### config.mk
export PLATFORM = ihp-sg13g2
export DESIGN_NAME = if_pc_fetch_unit_flat
export DESIGN_NICKNAME = d
export VERILOG_FILES = /design/src/rtl/if_pc_fetch_unit_if.sv /design/src/rtl/if_pc_fetch_unit.sv /design/src/flat_wrapper.sv
export SDC_FILE = /design/constraint.sdc
export NUM_CORES = 1
export LEC_CHECK = 0
export ABC_CLOCK_PERIOD_IN_PS = 3400
export BUFFER_PORTS_ARGS = -buffer_cell sg13g2_buf_2
export CORE_UTILIZATION = 40
export CTS_BUF_LIST = sg13g2_buf_4 sg13g2_buf_8 sg13g2_buf_16
export DETAILED_ROUTE_END_ITERATION = 7
export HOLD_SLACK_MARGIN = 0.1
export PLACE_DENSITY = 0.68
export SLEW_MARGIN = 30
export SYNTH_ARGS = -nofsm -noshare
export SYNTH_HDL_FRONTEND = slang
export SYNTH_SLANG_ARGS = --single-unit
### constraint.sdc
create_clock -name clk -period 3.4 [get_ports clk]
set_input_delay 0.34 -clock clk [delete_from_list [all_inputs] [get_ports clk]]
set_output_delay 0.34 -clock clk [all_outputs]
set_load 0.005 [all_outputs]
### src/rtl/if_pc_fetch_unit_if.sv
// Signal bundle between the fetch unit and its environment (hazard unit, PC_Adder,
// instruction memory, decode stage). The fetch unit is the master side.
interface if_pc_fetch_unit_if;
  // No valid/ready handshake: all inputs are sampled on every rising edge.
  // ifidValid qualifies the IF/ID fields (0 means a bubble is held there).
  logic        stall;
  logic        branchEn;
  logic [31:0] branchTarget;
  logic        jumpEn;
  logic [31:0] jumpTarget;
  logic [31:0] incrPC;
  logic [31:0] imemRdata;
  logic [31:0] fromPC;
  logic [31:0] ifidInstr;
  logic [31:0] ifidPcPlus4;
  logic        ifidValid;
  logic        pcMisaligned;
  logic [31:0] fetchCount;

  modport master (
    input  stall, branchEn, branchTarget, jumpEn, jumpTarget, incrPC, imemRdata,
    output fromPC, ifidInstr, ifidPcPlus4, ifidValid, pcMisaligned, fetchCount
  );

  modport slave (
    output stall, branchEn, branchTarget, jumpEn, jumpTarget, incrPC, imemRdata,
    input  fromPC, ifidInstr, ifidPcPlus4, ifidValid, pcMisaligned, fetchCount
  );
endinterface

### src/rtl/if_pc_fetch_unit.sv
// MIPS instruction-fetch control: program counter, next-PC selection
// (jump > branch > stall > sequential) and the IF/ID pipeline register.
module if_pc_fetch_unit #(
  parameter logic [31:0] RESET_PC  = 32'h00000000,
  parameter logic [31:0] NOP_INSTR = 32'h00000000
) (
  input  logic                   clk,
  input  logic                   rst,
  if_pc_fetch_unit_if.master     bus
);

  logic [31:0] pc_q, pc_d;
  logic [31:0] instr_q, instr_d;
  logic [31:0] pc_plus4_q, pc_plus4_d;
  logic        valid_q, valid_d;
  logic        misaligned_q, misaligned_d;
  logic [31:0] count_q, count_d;

  logic        redirect;
  logic [31:0] target;

  assign redirect = bus.jumpEn | bus.branchEn;
  assign target   = bus.jumpEn ? bus.jumpTarget : bus.branchTarget;

  always_comb begin
    pc_d         = pc_q;
    instr_d      = instr_q;
    pc_plus4_d   = pc_plus4_q;
    valid_d      = valid_q;
    misaligned_d = 1'b0;
    count_d      = count_q;
    if (redirect) begin
      // Redirect beats stall; the wrong-path word fetched this cycle is squashed.
      pc_d         = {target[31:2], 2'b00};
      misaligned_d = |target[1:0];
      instr_d      = NOP_INSTR;
      pc_plus4_d   = 32'h0;
      valid_d      = 1'b0;
    end else if (!bus.stall) begin
      pc_d       = bus.incrPC;
      instr_d    = bus.imemRdata;
      pc_plus4_d = bus.incrPC;
      valid_d    = 1'b1;
      count_d    = count_q + 32'd1;
    end
  end

  always_ff @(posedge clk or posedge rst) begin
    if (rst) begin
      pc_q         <= RESET_PC;
      instr_q      <= NOP_INSTR;
      pc_plus4_q   <= 32'h0;
      valid_q      <= 1'b0;
      misaligned_q <= 1'b0;
      count_q      <= 32'h0;
    end else begin
      pc_q         <= pc_d;
      instr_q      <= instr_d;
      pc_plus4_q   <= pc_plus4_d;
      valid_q      <= valid_d;
      misaligned_q <= misaligned_d;
      count_q      <= count_d;
    end
  end

  assign bus.fromPC       = pc_q;
  assign bus.ifidInstr    = instr_q;
  assign bus.ifidPcPlus4  = pc_plus4_q;
  assign bus.ifidValid    = valid_q;
  assign bus.pcMisaligned = misaligned_q;
  assign bus.fetchCount   = count_q;

endmodule

### src/flat_wrapper.sv
// flat-port wrapper written by rule: the top's interface ports become plain ports
module if_pc_fetch_unit_flat 
#(
  parameter logic [31:0] RESET_PC  = 32'h00000000,
  parameter logic [31:0] NOP_INSTR = 32'h00000000
)
  (clk, rst, bus_stall, bus_branchEn, bus_branchTarget, bus_jumpEn, bus_jumpTarget, bus_incrPC, bus_imemRdata, bus_fromPC, bus_ifidInstr, bus_ifidPcPlus4, bus_ifidValid, bus_pcMisaligned, bus_fetchCount);
  if_pc_fetch_unit_if bus_i ();
  input  logic clk;
  input  logic rst;
  input wire logic [$bits(bus_i.stall)-1:0] bus_stall;
  input wire logic [$bits(bus_i.branchEn)-1:0] bus_branchEn;
  input wire logic [$bits(bus_i.branchTarget)-1:0] bus_branchTarget;
  input wire logic [$bits(bus_i.jumpEn)-1:0] bus_jumpEn;
  input wire logic [$bits(bus_i.jumpTarget)-1:0] bus_jumpTarget;
  input wire logic [$bits(bus_i.incrPC)-1:0] bus_incrPC;
  input wire logic [$bits(bus_i.imemRdata)-1:0] bus_imemRdata;
  output wire logic [$bits(bus_i.fromPC)-1:0] bus_fromPC;
  output wire logic [$bits(bus_i.ifidInstr)-1:0] bus_ifidInstr;
  output wire logic [$bits(bus_i.ifidPcPlus4)-1:0] bus_ifidPcPlus4;
  output wire logic [$bits(bus_i.ifidValid)-1:0] bus_ifidValid;
  output wire logic [$bits(bus_i.pcMisaligned)-1:0] bus_pcMisaligned;
  output wire logic [$bits(bus_i.fetchCount)-1:0] bus_fetchCount;
  assign bus_i.stall = bus_stall;
  assign bus_i.branchEn = bus_branchEn;
  assign bus_i.branchTarget = bus_branchTarget;
  assign bus_i.jumpEn = bus_jumpEn;
  assign bus_i.jumpTarget = bus_jumpTarget;
  assign bus_i.incrPC = bus_incrPC;
  assign bus_i.imemRdata = bus_imemRdata;
  assign bus_fromPC = bus_i.fromPC;
  assign bus_ifidInstr = bus_i.ifidInstr;
  assign bus_ifidPcPlus4 = bus_i.ifidPcPlus4;
  assign bus_ifidValid = bus_i.ifidValid;
  assign bus_pcMisaligned = bus_i.pcMisaligned;
  assign bus_fetchCount = bus_i.fetchCount;
  if_pc_fetch_unit #(.RESET_PC(RESET_PC), .NOP_INSTR(NOP_INSTR)) u_core (.clk(clk), .rst(rst), .bus(bus_i));
endmodule
After elaboration in Yosys (flattened, before gate mapping) --
Cells that the tools add are included.
Operators by class: div/mod/pow operators 0, multiply operators 0, mux-type cells 9, $lt $le $gt $ge 0, add/subtract/negate cells 1, bitwise operators 3, reduce and logical (&&, ||, !) cells 2, equal/unequal tests 1, shift-type cells 0
Operator list (count):
- 32-bit 2-to-1 mux | 6
- 32-bit by 1-bit adder with 32-bit output, second input constant | 1
- 1-bit 2-to-1 mux | 3
- 2-bit by 1-bit inequality test with 1-bit output, second input constant | 1
- 1-bit inverter | 2
- 2-bit AND reduction | 1
- 2-bit OR reduction | 1
- 1-bit bitwise OR | 1
Word-level totals: output and inout bits 130, bits in registers 130, memories 0, logic and storage cells 22, memory bits (read-only) 0, bits in writable memories 0, latch bits 0, bits of input ports 133

Longest topological paths before layout --
Gate-level depths: netlist of the first run.
depth in word-level cells 3, mapped depth 8, depth with buffers taken out 4

Worst setup path before layout of the first run --
OpenSTA, ideal clock, no wires.
path type input port to flip-flop, from input port bus_jumpEn, to register u_core.count_q[27] (netlist: u_core.bus.fetchCount[27]), stages 7, buffers on the path 3, slack 2.136 ns, data required time 3.276 ns, data arrival time 1.140 ns, library setup time 0.124 ns, path through buf_8 -> nor3_2 -> nand4_1 -> buf_4 -> buf_16 -> nor4_2 -> xor2_1
Between the ends: longest elaborated chain between the ends 3
Ends and longest elaborated chain:
- from (decl) | RTL line flat_wrapper.sv:14 | input wire logic [$bits(bus_i.jumpEn)-1:0] bus_jumpEn;
- 1-bit bitwise OR | RTL line if_pc_fetch_unit.sv:22 | assign redirect = bus.jumpEn | bus.branchEn;
- 1-bit inverter (no line)
- 2-bit AND reduction (no line)
- to (signal assigned) | RTL line if_pc_fetch_unit.sv:62 | count_q <= count_d;
- to (decl) | RTL line if_pc_fetch_unit.sv:17 | logic [31:0] count_q, count_d;
No other way between the ends. A chain may end at the register's enable or synchronous reset.

Worst setup path after layout of the first run --
from input port bus_jumpEn, to register u_core.count_q[16] (netlist: u_core.bus.fetchCount[16])
The elaborated chain is that of the path after synthesis.

==> results of run 1 <==
-- sequential cells by signal, summed over array words and instances (netlist names) --
| name | cells |
|---|---|
| u_core.bus.fetchCount | 32 |
| u_core.bus.ifidInstr | 32 |
| u_core.bus.ifidPcPlus4 | 32 |
| u_core.bus.fromPC | 30 |
| u_core.bus.ifidValid | 1 |
| u_core.bus.pcMisaligned | 1 |
-- per-layer routing --
metal,part of all wire [%],routed length [µm],track usage [%]
Metal2,55,15300,23.5
Metal4,2.4,664,0
Metal3,43,11900,14.0
Metal5,0,0,0
-- through the flow --
step / util, % / power (mW) / setup WS (ns) / hold WS [ns]
global route: 55.7 / 4.53 / 1.72 / 0.118
floorplan: - / 2.30 / 0.663 / 0.264
finish: 55.7 / 4.40 / 1.83 / 0.148
detailed placement: 50.1 / 2.47 / 1.47 / 0.280
CTS: 55.7 / 4.42 / 1.85 / 0.125
global placement: 50.1 / 2.46 / 1.51 / 0.268
-- Yosys cell counts, types with 5 or more instances --
| master | n |
|---|---|
| a21oi_1 | 95 |
| nand4_1 | 7 |
| dfrbpq_1 | 128 |
| nand3_1 | 7 |
| inv_1 | 12 |
| nand2_1 | 137 |
| buf_1 | 49 |
| nor4_1 | 5 |
| xor2_1 | 21 |
| nor2b_1 | 30 |
| nor3_1 | 69 |
| nor4_2 | 8 |
| xnor2_1 | 11 |
| nor2_1 | 63 |
| and4_1 | 5 |
-- worst max-delay path by stage --
stage / endpoint / start / slack [ns] / cells after the start
floorplan: u_core.bus.fetchCount[0]$_DFFE_PP0P_ / rst / 0.66 / 1
global placement: u_core.bus.fetchCount[15]$_DFFE_PP0P_ / bus_jumpEn / 1.51 / 7
detailed placement: u_core.bus.fetchCount[16]$_DFFE_PP0P_ / bus_jumpEn / 1.47 / 7
CTS: u_core.bus.fetchCount[16]$_DFFE_PP0P_ / bus_jumpEn / 1.85 / 7
global route: u_core.bus.fetchCount[16]$_DFFE_PP0P_ / bus_jumpEn / 1.72 / 7
finish: u_core.bus.fetchCount[16]$_DFFE_PP0P_ / bus_jumpEn / 1.83 / 7
-- where the power goes --
part	internal (mW)	switching (mW)	total (mW)
clock	1.39	0.561	1.95
combinational	0.135	0.146	0.281
sequential	2.13	0.0385	2.16
-- critical path: cells and delay by family --
family	cells	cell delay, ns
XOR/XNOR	1	0.12
AND/OR/NAND/NOR	3	0.87
buffers and inverters	3	0.47
-- cell families (layout without fill, tap and decap cells) --
group,count (synthesis),after routing
AO/OA/AOI/OAI,98,98
XOR/XNOR,32,32
buffers and inverters,69,406
flip-flops,128,128
AND/OR/NAND/NOR,338,338
-- placed cells by master (no fill, tap or decap), types with 7 or more instances in the layout --
master / instances
nand3_1: 7
buf_2: 263
xor2_1: 21
nand4_1: 7
nor2_1: 63
buf_8: 33
buf_1: 82
nor4_2: 8
nand2_1: 137
buf_16: 16
dfrbpq_1: 128
a21oi_1: 95
nor2b_1: 30
nor3_1: 69
inv_1: 12
xnor2_1: 11
-- cell type report --
type,instances,area (µm²),area share (%)
clock buffers,49,1500,10.0
repair buffers,345,2980,19.8
flip-flops and latches,128,6270,41.7
inverters,12,65.3,0.434
multi-input cells,468,4220,28.0
==> out/qor.txt, run 1 <==
FINISH
--------------------------------------------------------------------------------
Synthesis-to-layout area growth ...................................        35.8%
Number of nets in the layout ......................................        1,137
Non-filler cells in the finished layout ...........................        1,002
Layout Cell Area excl Fill ........................................   0.0150 mm²
# fillers .........................................................        1,519
Antenna diode count ...............................................            0
Proportion of layout cells with a drive suffix above 1 ............        32.0%

SETUP PATH
--------------------------------------------------------------------------------
Crit path top cell by count .......................................        buf_1
Setup CP Type ..................................................... primary input to flip-flop
Max FO, Critical Path .............................................            8
Reg-to-reg critical path startpoint ............................... u_core.bus.fetchCount[1]$_DFFE_PP0P_
Cell Chain, Critical Path ......................................... buf_2 -> buf_1 -> nor3_2 -> nand4_1 -> buf_1 -> nor3_1 -> xor2_1
Slowest CP cell ...................................................      nand4_1
Data required, critical path ......................................      3.64 ns
Critical register-to-register path endpoint ....................... u_core.bus.fetchCount[16]$_DFFE_PP0P_
Minimum setup slack among reg-to-reg paths ........................      1.95 ns
Arrival time worst endpoint .......................................      1.81 ns
Depth of the most critical reg-to-reg path ........................            5
Crit-path max cell delay ..........................................      0.44 ns
Critical Path Start Type .......................................... primary input
Kind of capture point of the worst setup path .....................    flip-flop

RUN
--------------------------------------------------------------------------------
Number of max-capacitance violations reported .....................            0

CLOCKING
--------------------------------------------------------------------------------
Maximum level of the CTS H-tree ...................................            5
Root cell of the clock tree .......................................        buf_8
Clock insertion delay at the later pin of the skew report .........      0.36 ns
Clk buf depth .....................................................            3
Total CTS buffers .................................................           49
Number of sinks on the clock net ..................................          128
Clock-pin transition on the worst setup and hold timing paths .....      0.02 ns
Cts hold-fix bufs .................................................            0
Number of cells upsized or downsized after cts ....................            0
Post CTS Setup Buffer Count .......................................            0
TritonCTS clock tree ..............................................         done

TIMING
--------------------------------------------------------------------------------
Final-layout setup total negative slack ...........................         0 ns
Clock tree skew after final layout ................................   0.00142 ns
Clock period minus final worst setup slack ........................      1.57 ns
Fraction of the cycle the final worst path needs ..................        46.1%
# setup viols final ...............................................            0
Normalized max-slew margin ........................................        83.2%
Max-fanout violation count ........................................            1
Endpoints failing hold ............................................            0
Number of pins with negative max-slew slack in the final report ...            0
Setup repair after global routing missed its margin ...............        false
Upper clock frequency limit .......................................    0.639 GHz
Worst slew pin tran ...............................................     0.420 ns

FLOORPLAN
--------------------------------------------------------------------------------
Area enclosed by the die boundary .................................   0.0406 mm²
Number of rows created at floorplan ...............................           43
Ports placed on the boundary ......................................          263
Overall die width .................................................       201 µm
Core outline area .................................................   0.0270 mm²
Number of tapcells ................................................            0
Die outline height ................................................       201 µm
Initial core utilization ..........................................        41.0%

DRT
--------------------------------------------------------------------------------
Total detailed-routing wirelength .................................      27.8 mm
Count of vias placed by the detailed router .......................        5,730
Routed Antenna Nets ...............................................            0
Per-cell routed wire length .......................................      27.8 µm
Violation count after the first detailed-route iteration ..........          216
DRC errors left ...................................................            0
Number of vias per cell after detailed routing ....................         5.72
Pre-Repair DR Iteration Count .....................................            5

WORST HOLD PATH
--------------------------------------------------------------------------------
Class of the most critical hold timing path ....................... primary input to flip-flop
Instance count along the most critical hold path ..................            3
Start point of the worst min-delay path ........................... bus_imemRdata[11]
Worst min-delay path endpoint ..................................... u_core.bus.ifidInstr[11]$_DFFE_PP0P_

PLACE
--------------------------------------------------------------------------------
Hpwl dp ...........................................................      22.6 mm
Count of buffers from port buffering ..............................          262
GP Congestion .....................................................        0.550
Instance area at placement ........................................   0.0135 mm²
Total placed cells including tap cells ............................          953

LOGIC SYNTHESIS
--------------------------------------------------------------------------------
Count of unique library cells instantiated by Yosys ...............           24
Synthesis Warnings ................................................            1
Simple logic cell fraction of the synthesized area ................        25.9%
Ranking of synthesized cells by area .............................. dfrbpq_1 57%, nand2_1 9.0%, a21oi_1 7.8%
Xor/xnor share of the synthesized area ............................        4.19%
Net count after synthesis .........................................          798
Proportion of synthesized area in mux cells .......................           0%
Flops & latches, synth ............................................          128
Most instantiated flip-flop cell in the synthesis netlist .........     dfrbpq_1
Main combinational cell family by area after synthesis ............ simple AND/OR/NAND/NOR gates
Dominant cell type by area after synthesis ........................     dfrbpq_1
Cells after Synth .................................................          665
Avg Synthesized Cell Area .........................................     16.7 µm²
Compound-gate portion of the synthesized area .....................        8.02%
Share of synthesized area occupied by flip-flops and latches ......        56.6%
Post-Syn Area .....................................................   0.0111 mm²
Share of the synthesized area in the top cell type ................        56.6%

GLOBAL ROUTING
--------------------------------------------------------------------------------
Total track usage .................................................        9.12%
Vias in the first global route ....................................        6,040
Pin count of the biggest net entering global routing ..............           17
Total congestion overflow .........................................            0
Global-route wire length before repair ............................      42.0 mm
Number of antenna violations at the first check in global routing .            0

OUTCOME
--------------------------------------------------------------------------------
Status ............................................................ finished, violations left
Failing checks .................................................... max-fanout violations

POWER AND IR DROP
--------------------------------------------------------------------------------
Power density of the placed cells .................................   292 mW/mm²
Peak ir drop on the vdd network ...................................      4.42 mV
Static Leak .......................................................       847 nW

Power figures use the tool's default switching activity.
==> run 2: changes to the inputs <==
--- a/config.mk
+++ b/config.mk
@@ -5,13 +5,14 @@
 export SDC_FILE = /design/constraint.sdc
 export NUM_CORES = 1
 export LEC_CHECK = 0
-export ABC_CLOCK_PERIOD_IN_PS = 3400
+export ABC_AREA = 1
+export ABC_CLOCK_PERIOD_IN_PS = 1300
 export BUFFER_PORTS_ARGS = -buffer_cell sg13g2_buf_2
 export CORE_UTILIZATION = 40
 export CTS_BUF_LIST = sg13g2_buf_4 sg13g2_buf_8 sg13g2_buf_16
 export DETAILED_ROUTE_END_ITERATION = 7
 export HOLD_SLACK_MARGIN = 0.1
-export PLACE_DENSITY = 0.68
+export PLACE_DENSITY = 0.72
 export SLEW_MARGIN = 30
 export SYNTH_ARGS = -nofsm -noshare
 export SYNTH_HDL_FRONTEND = slang
==> constraint.sdc (replaced) <==
create_clock -name clk -period 1.3 [get_ports clk]
set_input_delay 0.13 -clock clk [delete_from_list [all_inputs] [get_ports clk]]
set_output_delay 0.13 -clock clk [all_outputs]
set_load 0.005 [all_outputs]
==> run 2 against run 1 <==
Compared with the run above: the flow still finishes with violations (max-fanout violations); synthesized cell count shrank 11%; clock power grew to 2.6 times the previous value; critical path depth increased by 2; routed wire length grew 14%; critical path type unchanged; largest cell class unchanged.
==> out/qor.txt, run 2 <==
GLOBAL ROUTING
--------------------------------------------------------------------------------
Vias in the first global route ....................................        6,201   was 6,040
Total congestion overflow .........................................            0   unchanged
Total track usage .................................................        11.0%   was 9.12%
Pin count of the biggest net entering global routing ..............           17   unchanged
Global-route wire length before repair ............................      46.1 mm   was 42.0 mm
Number of antenna violations at the first check in global routing .            0   unchanged

FINISH
--------------------------------------------------------------------------------
Commonest non-fill, non-tap cell in the layout ....................        buf_2   unchanged
Most frequent cells in the layout ................................. 278 x buf_2, 128 x dfrbpq_1, 127 x dlygate4sd3_1   was 263 x buf_2, 137 x nand2_1, 128 x dfrbpq_1
# fillers .........................................................        1,070   was 1,519
Proportion of layout cells with a drive suffix above 1 ............        31.9%   was 32.0%
End-of-flow core utilization ......................................        68.0%   was 55.7%
Antenna diode count ...............................................            0   unchanged
Layout Cell Area excl Fill ........................................   0.0167 mm²   was 0.0150 mm²
Synthesis-to-layout area growth ...................................        65.5%   was 35.8%
Number of nets in the layout ......................................        1,233   was 1,137
Non-filler cells in the finished layout ...........................        1,098   was 1,002

TIMING
--------------------------------------------------------------------------------
Number of pins with negative max-slew slack in the final report ...            0   unchanged
Clock period minus final worst setup slack ........................      1.27 ns
Fraction of the cycle the final worst path needs ..................        97.5%
Final-layout setup total negative slack ...........................         0 ns   unchanged
Worst slew pin tran ...............................................     0.271 ns   was 0.420 ns
Clock tree skew after final layout ................................   0.00503 ns   was 0.00142 ns
Normalized max-slew margin ........................................        89.2%   was 83.2%
Final worst-path setup slack ......................................    0.0319 ns   was 1.83 ns
Tightest hold margin ..............................................     0.144 ns   was 0.148 ns
# setup viols final ...............................................            0   unchanged
Max-fanout violation count ........................................            1   unchanged
Upper clock frequency limit .......................................    0.789 GHz
Endpoints failing hold ............................................            0   unchanged

LOGIC SYNTHESIS
--------------------------------------------------------------------------------
Synthesis Warnings ................................................            1   unchanged
Dominant cell type by area after synthesis ........................     dfrbpq_1   unchanged
Most instantiated flip-flop cell in the synthesis netlist .........     dfrbpq_1   unchanged
Avg Synthesized Cell Area .........................................     17.1 µm²   was 16.7 µm²
Flops & latches, synth ............................................          128   unchanged
Share of the synthesized area in the top cell type ................        62.2%   was 56.6%
Net count after synthesis .........................................          722   was 798
Share of synthesized area occupied by flip-flops and latches ......        62.2%   was 56.6%
Top-count cell post-synth .........................................     dfrbpq_1   was nand2_1
Count of unique library cells instantiated by Yosys ...............           23   was 24
Post-Syn Area .....................................................   0.0101 mm²   was 0.0111 mm²
Cell types with the highest counts after synthesis ................ 128 x dfrbpq_1, 112 x inv_1, 96 x o21ai_1, 84 x nand2_1, 60 x a22oi_1   was 137 x nand2_1, 128 x dfrbpq_1, 95 x a21oi_1, 69 x nor3_1, 63 x nor2_1
Ranking of synthesized cells by area .............................. dfrbpq_1 62%, o21ai_1 8.6%, a22oi_1 6.5%   was dfrbpq_1 57%, nand2_1 9.0%, a21oi_1 7.8%
Cells after Synth .................................................          589   was 665

CLOCKING
--------------------------------------------------------------------------------
TritonCTS clock tree ..............................................         done   unchanged
Clock-pin transition on the worst setup and hold timing paths .....      0.02 ns   about the same
Maximum level of the CTS H-tree ...................................            5   unchanged
Root cell of the clock tree .......................................        buf_8   unchanged
Total CTS buffers .................................................           49   unchanged
Clk buf depth .....................................................            3   unchanged
Clock insertion delay at the later pin of the skew report .........      0.36 ns   about the same
Number of sinks on the clock net ..................................          128   unchanged

PLACE
--------------------------------------------------------------------------------
Hpwl dp ...........................................................      21.3 mm   was 22.6 mm
Total placed cells including tap cells ............................          918   was 953
Instance area at placement ........................................   0.0130 mm²   was 0.0135 mm²
Pre-CTS worst setup slack .........................................   -0.0693 ns   was 1.47 ns
GP Congestion .....................................................        0.588   was 0.550
Count of buffers from port buffering ..............................          262   unchanged

SETUP PATH
--------------------------------------------------------------------------------
Setup CP Type ..................................................... primary input to flip-flop   unchanged
Kind of capture point of the worst setup path .....................    flip-flop   unchanged
Depth of the most critical reg-to-reg path ........................           11   was 5
Arrival time worst endpoint .......................................      1.51 ns   was 1.81 ns
Critical Path Start Type .......................................... primary input   unchanged
Max FO, Critical Path .............................................            8   unchanged
Data required, critical path ......................................      1.54 ns   was 3.64 ns

DRT
--------------------------------------------------------------------------------
Total detailed-routing wirelength .................................      31.6 mm   was 27.8 mm
Routed Antenna Nets ...............................................            0   unchanged
Count of vias placed by the detailed router .......................        6,074   was 5,730
Per-cell routed wire length .......................................      28.8 µm   was 27.8 µm
Violation count after the first detailed-route iteration ..........          311   was 216
Number of vias per cell after detailed routing ....................         5.53   was 5.72
DRC errors left ...................................................            0   unchanged
Pre-Repair DR Iteration Count .....................................            4   was 5

OUTCOME
--------------------------------------------------------------------------------
Failing checks .................................................... max-fanout violations   unchanged
Status ............................................................ finished, violations left   unchanged

FLOORPLAN
--------------------------------------------------------------------------------
Core outline area .................................................   0.0245 mm²   was 0.0270 mm²
Area enclosed by the die boundary .................................   0.0375 mm²   was 0.0406 mm²
Ports placed on the boundary ......................................          263   unchanged
Overall die width .................................................       194 µm   was 201 µm
Initial core utilization ..........................................        41.1%   was 41.0%
Die outline height ................................................       194 µm   was 201 µm
Number of tapcells ................................................            0   unchanged
Number of rows created at floorplan ...............................           41   was 43

POWER AND IR DROP
--------------------------------------------------------------------------------
Sum of internal, switching and leakage power ......................      11.8 mW   was 4.40 mW
Power density of the placed cells .................................   708 mW/mm²   was 292 mW/mm²
Static Leak .......................................................       665 nW   was 847 nW
Peak ir drop on the vdd network ...................................      11.1 mV   was 4.42 mV

RUN
--------------------------------------------------------------------------------
Number of max-capacitance violations reported .....................            0   unchanged

WORST HOLD PATH
--------------------------------------------------------------------------------
Class of the most critical hold timing path ....................... primary input to async pin   was primary input to flip-flop

[run 2: cell families (layout without fill, tap and decap cells)]
group           count (synthesis)  count (layout)  share of synthesized area, %
compound gates                164             164                          15.9
xor+xnor                       22              22                          3.17
buf+inv                       147             656                          8.66
flops                         128             128                          62.2
simple gates                  128             128                          10.1
[run 2: worst max-delay path, stage by stage]
cell and delay (ns):
buf_2 0.07, buf_1 0.13, nor2b_2 0.10, buf_2 0.14, buf_8 0.11, o21ai_1 0.05, dlygate4sd3_1 0.38, nand2_1 0.04
dlygate4sd3_1 0.37
[run 2: timing repair]
item | CTS | global route
endpoints found under the setup margin | 1 | 13
hold buffers | 127 | 0
pin swaps | 0 | 5
endpoints found under the hold margin | 95 | 0
setup buffers | 0 | 4
resized for setup | 1 | 10
cloned | 0 | 0
[run 2: area by class of cell]
cell class | instances | area [µm²] | area share [%]
flip-flops and latches | 128 | 6270 | 37.6
multi-input cells | 314 | 2980 | 17.8
inverters | 113 | 622 | 3.73
repair buffers | 494 | 5310 | 31.8
clock buffers | 49 | 1500 | 9.01
[run 2: final timing paths]
check                                                         end  slack [ns]                                 start
setup / recovery                u_core.bus.pcMisaligned$_DFF_PP0_        0.03                            bus_jumpEn
hold / removal             u_core.bus.ifidPcPlus4[18]$_DFFE_PP0P_        0.14                                   rst
setup reg to reg            u_core.bus.fetchCount[20]$_DFFE_PP0P_        0.06  u_core.bus.fetchCount[8]$_DFFE_PP0P_
hold reg to reg               u_core.bus.ifidInstr[7]$_DFFE_PP0P_        0.29   u_core.bus.ifidInstr[7]$_DFFE_PP0P_
max in group asynchronous    u_core.bus.ifidInstr[11]$_DFFE_PP0P_        0.82                                   rst
min in group clk            u_core.bus.fetchCount[16]$_DFFE_PP0P_        0.15                             bus_stall
[run 2: report_power, final]
group,internal [mW],switching [mW],total (mW)
clock,3.64,1.45,5.08
combinational,0.603,0.468,1.07
sequential,5.58,0.0717,5.65
[run 2: layer usage]
| metal | GRT usage, % | share of wire (%) | routed length [µm] |
|---|---|---|---|
| Metal2 | 28.1 | 53 | 16700 |
| Metal3 | 16.5 | 42 | 13300 |
| Metal4 | 0.593 | 5.2 | 1650 |
| Metal5 | 0 | 0.0063 | 2 |
==> run 3: changes to the inputs <==
--- a/config.mk
+++ b/config.mk
@@ -8,11 +8,13 @@
 export ABC_AREA = 1
 export ABC_CLOCK_PERIOD_IN_PS = 1300
 export BUFFER_PORTS_ARGS = -buffer_cell sg13g2_buf_2
-export CORE_UTILIZATION = 40
+export CELL_PAD_IN_SITES_DETAIL_PLACEMENT = 0
+export CELL_PAD_IN_SITES_GLOBAL_PLACEMENT = 1
+export CORE_UTILIZATION = 34
 export CTS_BUF_LIST = sg13g2_buf_4 sg13g2_buf_8 sg13g2_buf_16
 export DETAILED_ROUTE_END_ITERATION = 7
 export HOLD_SLACK_MARGIN = 0.1
-export PLACE_DENSITY = 0.72
+export PLACE_DENSITY = 0.79
 export SLEW_MARGIN = 30
 export SYNTH_ARGS = -nofsm -noshare
 export SYNTH_HDL_FRONTEND = slang
==> run 3 against run 2 <==
Compared with the run above: the flow still finishes with violations (max-fanout violations); register-to-register slack barely moved; critical path depth shrank 1; sequential share of layout area is 0.22 points lower; total power down 0.18%; flip-flop and latch count stayed put; final area is 0.72% higher; largest cell class unchanged.
==> out/qor.txt, run 3 (synthesized netlist as in run 2, its figures left out) <==
TIMING
--------------------------------------------------------------------------------
Upper clock frequency limit .......................................    0.808 GHz   was 0.789 GHz
Clock period minus final worst setup slack ........................      1.24 ns   was 1.27 ns
Number of pins with negative max-slew slack in the final report ...            0   unchanged
Max-fanout violation count ........................................            1   unchanged
Fraction of the cycle the final worst path needs ..................        95.2%   was 97.5%
Final worst-path setup slack ......................................    0.0618 ns   was 0.0319 ns
Worst slew pin tran ...............................................     0.259 ns   was 0.271 ns
Endpoints failing hold ............................................            0   unchanged
# setup viols final ...............................................            0   unchanged
Normalized max-slew margin ........................................        89.7%   was 89.2%
Clock tree skew after final layout ................................   0.00498 ns   was 0.00503 ns

FLOORPLAN
--------------------------------------------------------------------------------
Ports placed on the boundary ......................................          263   unchanged
Number of tapcells ................................................            0   unchanged
Initial core utilization ..........................................        34.5%   was 41.1%
Area enclosed by the die boundary .................................   0.0429 mm²   was 0.0375 mm²
Core outline area .................................................   0.0292 mm²   was 0.0245 mm²
Number of rows created at floorplan ...............................           45   was 41
Die outline height ................................................       207 µm   was 194 µm
Overall die width .................................................       207 µm   was 194 µm

FINISH
--------------------------------------------------------------------------------
Antenna diode count ...............................................            0   unchanged
Synthesis-to-layout area growth ...................................        66.7%   was 65.5%
Layout Cell Area excl Fill ........................................   0.0168 mm²   was 0.0167 mm²
Footprint of the flip-flops and latches ...........................  0.00628 mm²   was 0.00627 mm²
# fillers .........................................................        1,490   was 1,070
Non-filler cells in the finished layout ...........................        1,107   was 1,098
End-of-flow core utilization ......................................        57.5%   was 68.0%
Combined area of the multi-input logic cells ......................  0.00297 mm²   was 0.00298 mm²
Number of nets in the layout ......................................        1,242   was 1,233
Most frequent cells in the layout ................................. 282 x buf_2, 129 x dlygate4sd3_1, 124 x dfrbpq_1   was 278 x buf_2, 128 x dfrbpq_1, 127 x dlygate4sd3_1
Proportion of layout cells with a drive suffix above 1 ............        32.3%   was 31.9%
Commonest non-fill, non-tap cell in the layout ....................        buf_2   unchanged

SETUP PATH
--------------------------------------------------------------------------------
Kind of cell adding the most delay to the critical path ........... buffers and inverters   unchanged
Cell Chain, Critical Path ......................................... buf_2 -> buf_1 -> buf_2 -> buf_1 -> buf_2 -> a22oi_1 -> dlygate4sd3_1 -> a22oi_1   was buf_2 -> buf_1 -> nor2b_2 -> buf_2 -> buf_8 -> o21ai_1 -> dlygate4sd3_1 -> nand2_1 -> dlygate4sd3_1
Crit-path max cell delay ..........................................      0.42 ns   was 0.38 ns
Arrival time worst endpoint .......................................      1.47 ns   was 1.51 ns
Setup CP Type ..................................................... primary input to flip-flop   unchanged
Slowest CP cell ................................................... dlygate4sd3_1   unchanged
Crit path top cell by count .......................................        buf_2
Critical path buffer and inverter count ...........................            6   unchanged
Critical Path Start Type .......................................... primary input   unchanged
Max FO, Critical Path .............................................            8   unchanged
Data required, critical path ......................................      1.53 ns   was 1.54 ns
Minimum setup slack among reg-to-reg paths ........................      0.07 ns   was 0.06 ns
Kind of capture point of the worst setup path .....................    flip-flop   unchanged

GLOBAL ROUTING
--------------------------------------------------------------------------------
Total track usage .................................................        9.37%   was 11.0%
Global-route wire length before repair ............................      45.0 mm   was 46.1 mm
Vias in the first global route ....................................        6,197   was 6,201
Pin count of the biggest net entering global routing ..............           17   unchanged
Number of antenna violations at the first check in global routing .            0   unchanged
Total congestion overflow .........................................            0   unchanged

CLOCKING
--------------------------------------------------------------------------------
Number of sinks on the clock net ..................................          128   unchanged
Clock insertion delay at the later pin of the skew report .........      0.36 ns   about the same
Total CTS buffers .................................................           49   unchanged
Maximum level of the CTS H-tree ...................................            5   unchanged
Clk buf depth .....................................................            3   unchanged
TritonCTS clock tree ..............................................         done   unchanged
Root cell of the clock tree .......................................        buf_8   unchanged
Clock-pin transition on the worst setup and hold timing paths .....      0.02 ns   about the same

POWER AND IR DROP
--------------------------------------------------------------------------------
Power density of the placed cells .................................   701 mW/mm²   was 708 mW/mm²
Static Leak .......................................................       941 nW   was 665 nW
Peak ir drop on the vdd network ...................................      15.3 mV   was 11.1 mV
Sum of internal, switching and leakage power ......................      11.8 mW   about the same

PLACE
--------------------------------------------------------------------------------
Total placed cells including tap cells ............................          925   was 918
Count of buffers from port buffering ..............................          262   unchanged
Instance area at placement ........................................   0.0131 mm²   was 0.0130 mm²
Hpwl dp ...........................................................      22.4 mm   was 21.3 mm
GP Congestion .....................................................        0.557   was 0.588
Pre-CTS worst setup slack .........................................   0.00194 ns   was -0.0693 ns

RUN
--------------------------------------------------------------------------------
Number of max-capacitance violations reported .....................            0   unchanged

DRT
--------------------------------------------------------------------------------
Total detailed-routing wirelength .................................      30.7 mm   was 31.6 mm
Count of vias placed by the detailed router .......................        6,024   was 6,074
DRC errors left ...................................................            0   unchanged
Number of vias per cell after detailed routing ....................         5.44   was 5.53
Violation count after the first detailed-route iteration ..........          383   was 311
Per-cell routed wire length .......................................      27.7 µm   was 28.8 µm
Pre-Repair DR Iteration Count .....................................            5   was 4
Routed Antenna Nets ...............................................            0   unchanged

WORST HOLD PATH
--------------------------------------------------------------------------------
Class of the most critical hold timing path ....................... primary input to flip-flop   was primary input to async pin

OUTCOME
--------------------------------------------------------------------------------
Status ............................................................ finished, violations left   unchanged
Failing checks .................................................... max-fanout violations   unchanged

## run 3: timing repair
action | CTS | global route
setup buffers | 0 | 4
hold endpoints to repair | 97 | 0
gates resized for setup | 0 | 14
setup endpoints to repair | 0 | 16
hold buffers | 129 | 0
## run 3: path summary, 6_finish.rpt
| check | start | to | cells past startpoint |
|---|---|---|---|
| setup reg to reg | u_core.bus.fetchCount[4]$_DFFE_PP0P_ | u_core.bus.fetchCount[28]$_DFFE_PP0P_ | 8 |
| max in group asynchronous | rst | u_core.bus.ifidPcPlus4[4]$_DFFE_PP0P_ | 5 |
| hold / removal | bus_stall | u_core.bus.fromPC[20]$_DFFE_PP0P_ | 4 |
| hold reg to reg | u_core.bus.ifidPcPlus4[29]$_DFFE_PP0P_ | u_core.bus.ifidPcPlus4[29]$_DFFE_PP0P_ | 2 |
| setup / recovery | bus_jumpEn | u_core.bus.fromPC[8]$_DFFE_PP0P_ | 8 |
| min in group asynchronous | rst | u_core.bus.ifidInstr[15]$_DFFE_PP0P_ | 3 |
## run 3: metal layers
layer / GRT usage, % / up-vias / part of all wire, % / wire length, µm
Metal5: 0 / - / 0 / 0
Metal3: 13.5 / 181 / 40 / 12300
Metal4: 0.580 / 0 / 5.0 / 1540
Metal1: - / 3056 / - / -
Metal2: 24.6 / 2787 / 55 / 16800
## run 3: area by class of cell
class,instances,share of cell area [%]
timing repair buffer,503,32.3
inverter,113,3.70
clock buffer,49,8.95
sequential,128,37.4
multi-input combinational,314,17.7
## run 3: tightest hold or removal path, delay by kind of cell
kind            cells  cell delay (ns)
buf+inv             2             0.19
compound gates      2             0.16
## run 3: metrics by stage
stage / hold WS, ns / setup TNS [ns]
after global placement: 0.277 / 0
after floorplan: 0.240 / 0
after CTS: 0.105 / 0
after detailed placement: 0.281 / 0
final: 0.146 / 0
after global routing: 0.153 / -0.0646
## run 3: power breakdown
group          total (mW)  switching [mW]  internal (mW)
combinational        1.07           0.454          0.612
clock                5.07            1.43           3.64
sequential           5.65          0.0698           5.58
total                11.8            1.95           9.83
